<file path="src/rtl/spart_port.sv">
// spart_port: 8N1 serial port with a TX FIFO, a double-synchronized receiver and a status/data read mux.
module spart_port #(
    parameter int DIV   = 434,
    parameter int DEPTH = 8
) (
    input  logic        clk,
    input  logic        rst,
    input  logic        send,
    input  logic [7:0]  send_data,
    output logic        full,
    output logic        Spart_RCV,
    input  logic [2:0]  spart_addr,
    output logic [15:0] spart_data,
    output logic        txd,
    input  logic        rxd
);
    localparam int AW = $clog2(DEPTH);
    typedef enum logic [1:0] {T_IDLE, T_START, T_DATA, T_STOP} tx_state_t;
    typedef enum logic [1:0] {R_IDLE, R_START, R_DATA, R_STOP} rx_state_t;

    logic [7:0]    mem_q [DEPTH];
    logic [AW-1:0] wr_q, rd_q;
    logic [4:0]    cnt_q;
    logic          push, pop;

    tx_state_t   tx_q, tx_d;
    logic [7:0]  tsh_q, tsh_d;
    logic [2:0]  tbit_q, tbit_d;
    logic [15:0] tdiv_q, tdiv_d;
    logic        txd_q, txd_d;
    logic        tdone;

    logic        s1_q, s2_q, prev_q;
    rx_state_t   rx_q, rx_d;
    logic [7:0]  rsh_q, rsh_d;
    logic [2:0]  rbit_q, rbit_d;
    logic [15:0] rdiv_q, rdiv_d;
    logic [7:0]  rx_data_q, rx_data_d;
    logic [7:0]  rx_count_q, rx_count_d;
    logic        seen_q, seen_d, ferr_q, ferr_d, rcv_q, rcv_d;
    logic        rdone, rhalf;

    assign full  = cnt_q == 5'(DEPTH);
    assign push  = send && !full;
    assign pop   = tx_q == T_IDLE && cnt_q != 5'd0;
    assign txd   = txd_q;
    assign Spart_RCV = rcv_q;

    always_ff @(posedge clk)
        if (push)
            mem_q[wr_q] <= send_data;

    always_ff @(posedge clk) begin
        if (!rst) begin
            wr_q  <= '0;
            rd_q  <= '0;
            cnt_q <= '0;
        end else begin
            wr_q  <= wr_q + AW'(push);
            rd_q  <= rd_q + AW'(pop);
            cnt_q <= cnt_q + 5'(push) - 5'(pop);
        end
    end

    assign tdone = tdiv_q == 16'(DIV - 1);

    always_comb begin
        tx_d   = tx_q;
        tsh_d  = tsh_q;
        tbit_d = tbit_q;
        tdiv_d = tdiv_q + 16'd1;
        txd_d  = txd_q;
        case (tx_q)
            T_IDLE: begin
                tdiv_d = '0;
                if (pop) begin
                    tx_d  = T_START;
                    tsh_d = mem_q[rd_q];
                    txd_d = 1'b0;
                end
            end
            T_START:
                if (tdone) begin
                    tx_d   = T_DATA;
                    txd_d  = tsh_q[0];
                    tdiv_d = '0;
                    tbit_d = '0;
                end
            T_DATA:
                if (tdone) begin
                    tdiv_d = '0;
                    tbit_d = tbit_q + 3'd1;
                    tsh_d  = tsh_q >> 1;
                    txd_d  = tbit_q == 3'd7 ? 1'b1 : tsh_q[1];
                    tx_d   = tbit_q == 3'd7 ? T_STOP : T_DATA;
                end
            default:
                if (tdone) begin
                    tx_d   = T_IDLE;
                    tdiv_d = '0;
                end
        endcase
    end

    always_ff @(posedge clk) begin
        if (!rst) begin
            tx_q   <= T_IDLE;
            tsh_q  <= '0;
            tbit_q <= '0;
            tdiv_q <= '0;
            txd_q  <= 1'b1;
        end else begin
            tx_q   <= tx_d;
            tsh_q  <= tsh_d;
            tbit_q <= tbit_d;
            tdiv_q <= tdiv_d;
            txd_q  <= txd_d;
        end
    end

    assign rdone = rdiv_q == 16'(DIV - 1);
    assign rhalf = rdiv_q == 16'(DIV / 2 - 1);

    always_comb begin
        rx_d       = rx_q;
        rsh_d      = rsh_q;
        rbit_d     = rbit_q;
        rdiv_d     = rdiv_q + 16'd1;
        rx_data_d  = rx_data_q;
        rx_count_d = rx_count_q;
        seen_d     = seen_q;
        ferr_d     = ferr_q;
        rcv_d      = 1'b0;
        case (rx_q)
            R_IDLE: begin
                rdiv_d = '0;
                rx_d   = prev_q && !s2_q ? R_START : R_IDLE;
            end
            R_START:
                if (rhalf) begin
                    rdiv_d = '0;
                    rbit_d = '0;
                    rx_d   = s2_q ? R_IDLE : R_DATA;
                end
            R_DATA:
                if (rdone) begin
                    rdiv_d = '0;
                    rsh_d  = {s2_q, rsh_q[7:1]};
                    rbit_d = rbit_q + 3'd1;
                    rx_d   = rbit_q == 3'd7 ? R_STOP : R_DATA;
                end
            default:
                if (rdone) begin
                    rx_d       = R_IDLE;
                    rx_data_d  = s2_q ? rsh_q : rx_data_q;
                    rx_count_d = rx_count_q + 8'(s2_q);
                    seen_d     = seen_q | s2_q;
                    ferr_d     = ferr_q | !s2_q;
                    rcv_d      = s2_q;
                end
        endcase
    end

    // Only s2_q (and its delayed copy prev_q) is ever looked at by the receiver.
    always_ff @(posedge clk) begin
        if (!rst) begin
            s1_q       <= 1'b1;
            s2_q       <= 1'b1;
            prev_q     <= 1'b1;
            rx_q       <= R_IDLE;
            rsh_q      <= '0;
            rbit_q     <= '0;
            rdiv_q     <= '0;
            rx_data_q  <= '0;
            rx_count_q <= '0;
            seen_q     <= 1'b0;
            ferr_q     <= 1'b0;
            rcv_q      <= 1'b0;
        end else begin
            s1_q       <= rxd;
            s2_q       <= s1_q;
            prev_q     <= s2_q;
            rx_q       <= rx_d;
            rsh_q      <= rsh_d;
            rbit_q     <= rbit_d;
            rdiv_q     <= rdiv_d;
            rx_data_q  <= rx_data_d;
            rx_count_q <= rx_count_d;
            seen_q     <= seen_d;
            ferr_q     <= ferr_d;
            rcv_q      <= rcv_d;
        end
    end

    assign spart_data = spart_addr == 3'd0 ? {8'h00, rx_data_q} :
                        spart_addr == 3'd1 ? {ferr_q, tx_q != T_IDLE, full, seen_q, 7'b0, cnt_q} :
                        spart_addr == 3'd2 ? {8'h00, rx_count_q} :
                        spart_addr == 3'd3 ? 16'(DIV) : 16'h0000;
endmodule

</file>
<file path="config.mk">
export PLATFORM = ihp-sg13g2
export DESIGN_NAME = spart_port
export DESIGN_NICKNAME = d
export VERILOG_FILES = /design/src/rtl/spart_port.sv
export SDC_FILE = /design/constraint.sdc
export NUM_CORES = 1
export LEC_CHECK = 0
export BUFFER_PORTS_ARGS = -buffer_cell sg13g2_buf_4
export CAP_MARGIN = 10
export CORE_MARGIN = 35
export CORE_UTILIZATION = 50
export DETAILED_ROUTE_END_ITERATION = 12
export HOLD_SLACK_MARGIN = 0.15
export PLACE_DENSITY = 0.69
export SKIP_LAST_GASP = 1
export SLEW_MARGIN = 20
export SYNTH_ARGS = -nofsm -noshare
export SYNTH_HDL_FRONTEND = slang
export SYNTH_SLANG_ARGS = --single-unit
export TNS_END_PERCENT = 100
</file>
<file path="constraint.sdc">
create_clock -name clk -period 1.7 [get_ports clk]
set_input_delay 0.17 -clock clk [delete_from_list [all_inputs] [get_ports clk]]
set_output_delay 0.17 -clock clk [all_outputs]
set_load 0.01 [all_outputs]
</file>
==> impl_metrics.toml <==
[status]
outcome = "finished, violations left"
violations = "max-fanout violations"

[sta]
drv_fanout = 1
finalSetupViolCount = 0
rsz0062_at_grt = "false"
slew_headroom = 0.7729
finalHoldViolCount = 0
fin_skew_ns = 0.006053
min_period_ns = 1.529
min_period_over_period = 0.8997
tightest_slew_ns = 0.5694
setup_ws_ns = 0.1705
whs_ns = 0.2675
fmax_mhz = 653.8
drv_slew = 0
setup-tns-final_ns = 0

[power_and_ir_drop]
swShare = 0.1865
power-per-cell-area_mw_per_mm2 = 657.9
switchingPower_w = 0.002155
pwr-share-comb = 0.132
internal_power_w = 0.009399
seqPwrFrac = 0.521
p_leak_nw = 783.4
peakVddDrop_mv = 9.356
pwr-share-clk = 0.346

[final_layout]
drive_gt1_frac = 0.09480
area_delta_synth_final_pct = 20.99
antenna-diode-count = 0
fill_cells = 1375
fin_util = 0.6214
fin_nets = 994

[worst_setup_path]
critPathCapture = "rsh_q[2]"
crit_path_start = "rdiv_q[10]"
crit_top_cell = "buf_1"
cp_cell_sequence = "nor4_1 > and4_1 > buf_1 > and3_1 > buf_1 > nand2_1 > a21oi_1"
crit_path_max_fanout = 8
end_kind = "register"
cp_slowest_cell = "and3_1"
critPathKind = "register to register"
max_stage_delay_ns = 0.24
worstRegToRegCells = 7
crit_path_start_kind = "register"
r2r_start = "rdiv_q[10]"
arrival_ns = 1.76
worstPathRequired_ns = 1.93
r2r-end = "rsh_q[2]"
r2r_setup_slack_ns = 0.17

[route]
metal2Wirelength_um = 12690
drt_iter0_drc = 220
routed_wl_um = 23590
drc = 0
routed-wl-metal3_um = 10370
first_pass_iters = 4
via_per_inst = 5.668
detailroute.wirelength.metal4_um = 532
post_drt_wl_per_cell_um = 24.05
postRouteAntennaNets = 0
via_count = 5560

[grt]
grt_antenna_before_repair = 0
grt-ovfl-total = 0
grt_max_degree = 17
grt_usage = 0.05568
grt_pass1_vias = 6089
grt_pass1_wl_um = 38860

[flow_run]
drv_cap = 0

[logic_synthesis]
synth-warning-count = 1
yosysSeqAreaShare = 0.5265
ys_seq_elements = 156
netlist_instances = 747
synth_common_cells = "156 x dfrbpq_1, 90 x mux2_1, 61 x nor2_1"
yosysTopAreaCell = "dfrbpq_1"
synthFlopType = "dfrbpq_1"
synthDistinctLibCells = 35
yosysMostFrequentCell = "dfrbpq_1"
yosysTopAreaCellShare = 0.5265
synth_area_per_cell_um2 = 19.43
syn_area_mm2 = 0.01452
ys_top_cells_by_area = "dfrbpq_1 53%, mux2_1 11%, mux4_1 4.2%, nor2_1 3.1%, xor2_1 3.0%"

[placement]
routabilityCongestion = 0.4802
dp_slack_ns = 0.1137
io_buffers = 30
place_hpwl_um = 17390

[die]
dieWidth_um = 240.4
rows = 44
floorplan.initialDensity = 0.5136
fp.dieH_um = 240.4
taps = 0
ios = 34
fp.coreArea_mm2 = 0.02826
die_area_mm2 = 0.05778

[clock_tree]
htreeDepth = 5
cts_tree = "done"
clock_latency_ns = 0.37
clk_pin_slew_ns = 0.03
cts-root-buf = "buf_8"
numCtsBuffers = 49
clock_path_buffers = 3
clock_sinks = 156

[min_path]
hold_class = "register to register"
repair_timing:
action | in CTS | in global routing
hold buffers | 12 | 0
setup buffers | 0 | 5
resized for setup | 0 | 1
hold endpoints to repair | 77 | 0
endpoints found under the setup margin | 0 | 27
registers in the layout, summed over array words and instances, names as in the netlist, 2 cells and up:
| register | flops |
|---|---|
| mem_q | 64 |
| rdiv_q | 16 |
| tdiv_q | 16 |
| rsh_q | 8 |
| rx_count_q | 8 |
| rx_data_q | 8 |
| tsh_q | 8 |
| cnt_q | 5 |
| rbit_q | 3 |
| rd_q | 3 |
| tbit_q | 3 |
| wr_q | 3 |
| rx_q | 2 |
| tx_q | 2 |
final cells by class:
cell class	count	area, um^2	share of cell area
clock inverter	4	21.77	0.001240
sequential	156	7642	0.4352
inverter	23	125.2	0.007129
tie	159	1154	0.06571
multi-input combinational	496	6064	0.3453
timing repair buffer	94	1051	0.05982
clock buffer	49	1504	0.08565
cells by family after synthesis:
group                     share of synthesized area
AOI/OAI and AO/OA                           0.04798
xor gates and xnor gates                    0.04700
buffers and inverters                       0.05500
DFF                                          0.5265
muxes                                        0.1545
other                                      0.001000
and+or+nand+nor                              0.1680
cells in the final DEF (no fill, tap or decap), types with 3 or more instances in the layout:
master | Yosys | layout
and3_1 | 4 | 4
nor2_1 | 61 | 61
tiehi | 1 | 156
buf_16 | 0 | 16
xnor2_1 | 17 | 17
a21o_1 | 3 | 3
nand3b_1 | 8 | 8
or2_1 | 4 | 4
a21oi_1 | 41 | 41
or3_1 | 7 | 7
nand2b_1 | 26 | 26
and4_1 | 6 | 6
nor4_1 | 9 | 9
nor2_2 | 3 | 3
nand2_1 | 50 | 49
tielo | 1 | 3
and2_1 | 23 | 23
xor2_1 | 30 | 30
mux2_1 | 90 | 90
mux4_1 | 16 | 16
o21ai_1 | 20 | 20
nor3_1 | 13 | 13
inv_1 | 23 | 27
a22oi_1 | 7 | 7
buf_4 | 9 | 33
buf_8 | 4 | 34
nand3_1 | 27 | 27
buf_1 | 38 | 46
nand4_1 | 18 | 18
dfrbpq_1 | 156 | 156
nor2b_1 | 7 | 7
dlygate4sd3_1 | 0 | 12
worst min path at each step:
stage	startpoint	endpoint	slack, ns	cells after the start
6_report	s1_q	s2_q	0.27	1
5_1_grt	s1_q	s2_q	0.28	1
4_1_cts	s1_q	s2_q	0.26	1
3_5_place_dp	s1_q	s2_q	0.26	1
3_3_place_gp	s1_q	s2_q	0.25	1
2_1_floorplan	s1_q	s2_q	0.25	1
metal layers:
metal   part of all wire  track usage  vias to the layer above
Metal1                 -            -                     3002
Metal3              0.44      0.09043                       90
Metal4             0.023            0                        0
Metal2              0.54       0.1369                     2468
Metal5                 0            0                        -
stage by stage:
| stage | cell area (um^2) | cells | power [W] |
|---|---|---|---|
| finish | 17560 | 981 | 0.01155 |
| global route | 17560 | 981 | 0.01198 |
| detailed placement | 15780 | 911 | 0.007565 |
| global placement | 15780 | 911 | 0.007506 |
| CTS | 17510 | 976 | 0.01162 |
| floorplan | 15650 | 904 | 0.007207 |
power groups by stage:
stage	Clock, W	Combinational, W	Sequential, W
after CTS	0.00406	0.00153	0.00602
after floorplan	0	0.00128	0.00593
after global routing	0.00423	0.00169	0.00606
after global placement	0	0.00146	0.00605
final	0.00400	0.00153	0.00602
after detailed placement	0	0.00150	0.00606
worst max-delay path, delay by kind of cell (launching register included):
kind                   cells  cell delay (ns)
AND/OR/NAND/NOR            4             0.74
AO/OA/AOI/OAI              1             0.11
flip-flops                 1             0.20
buffers and inverters      2             0.34
(Power assumes the default switching activity.)
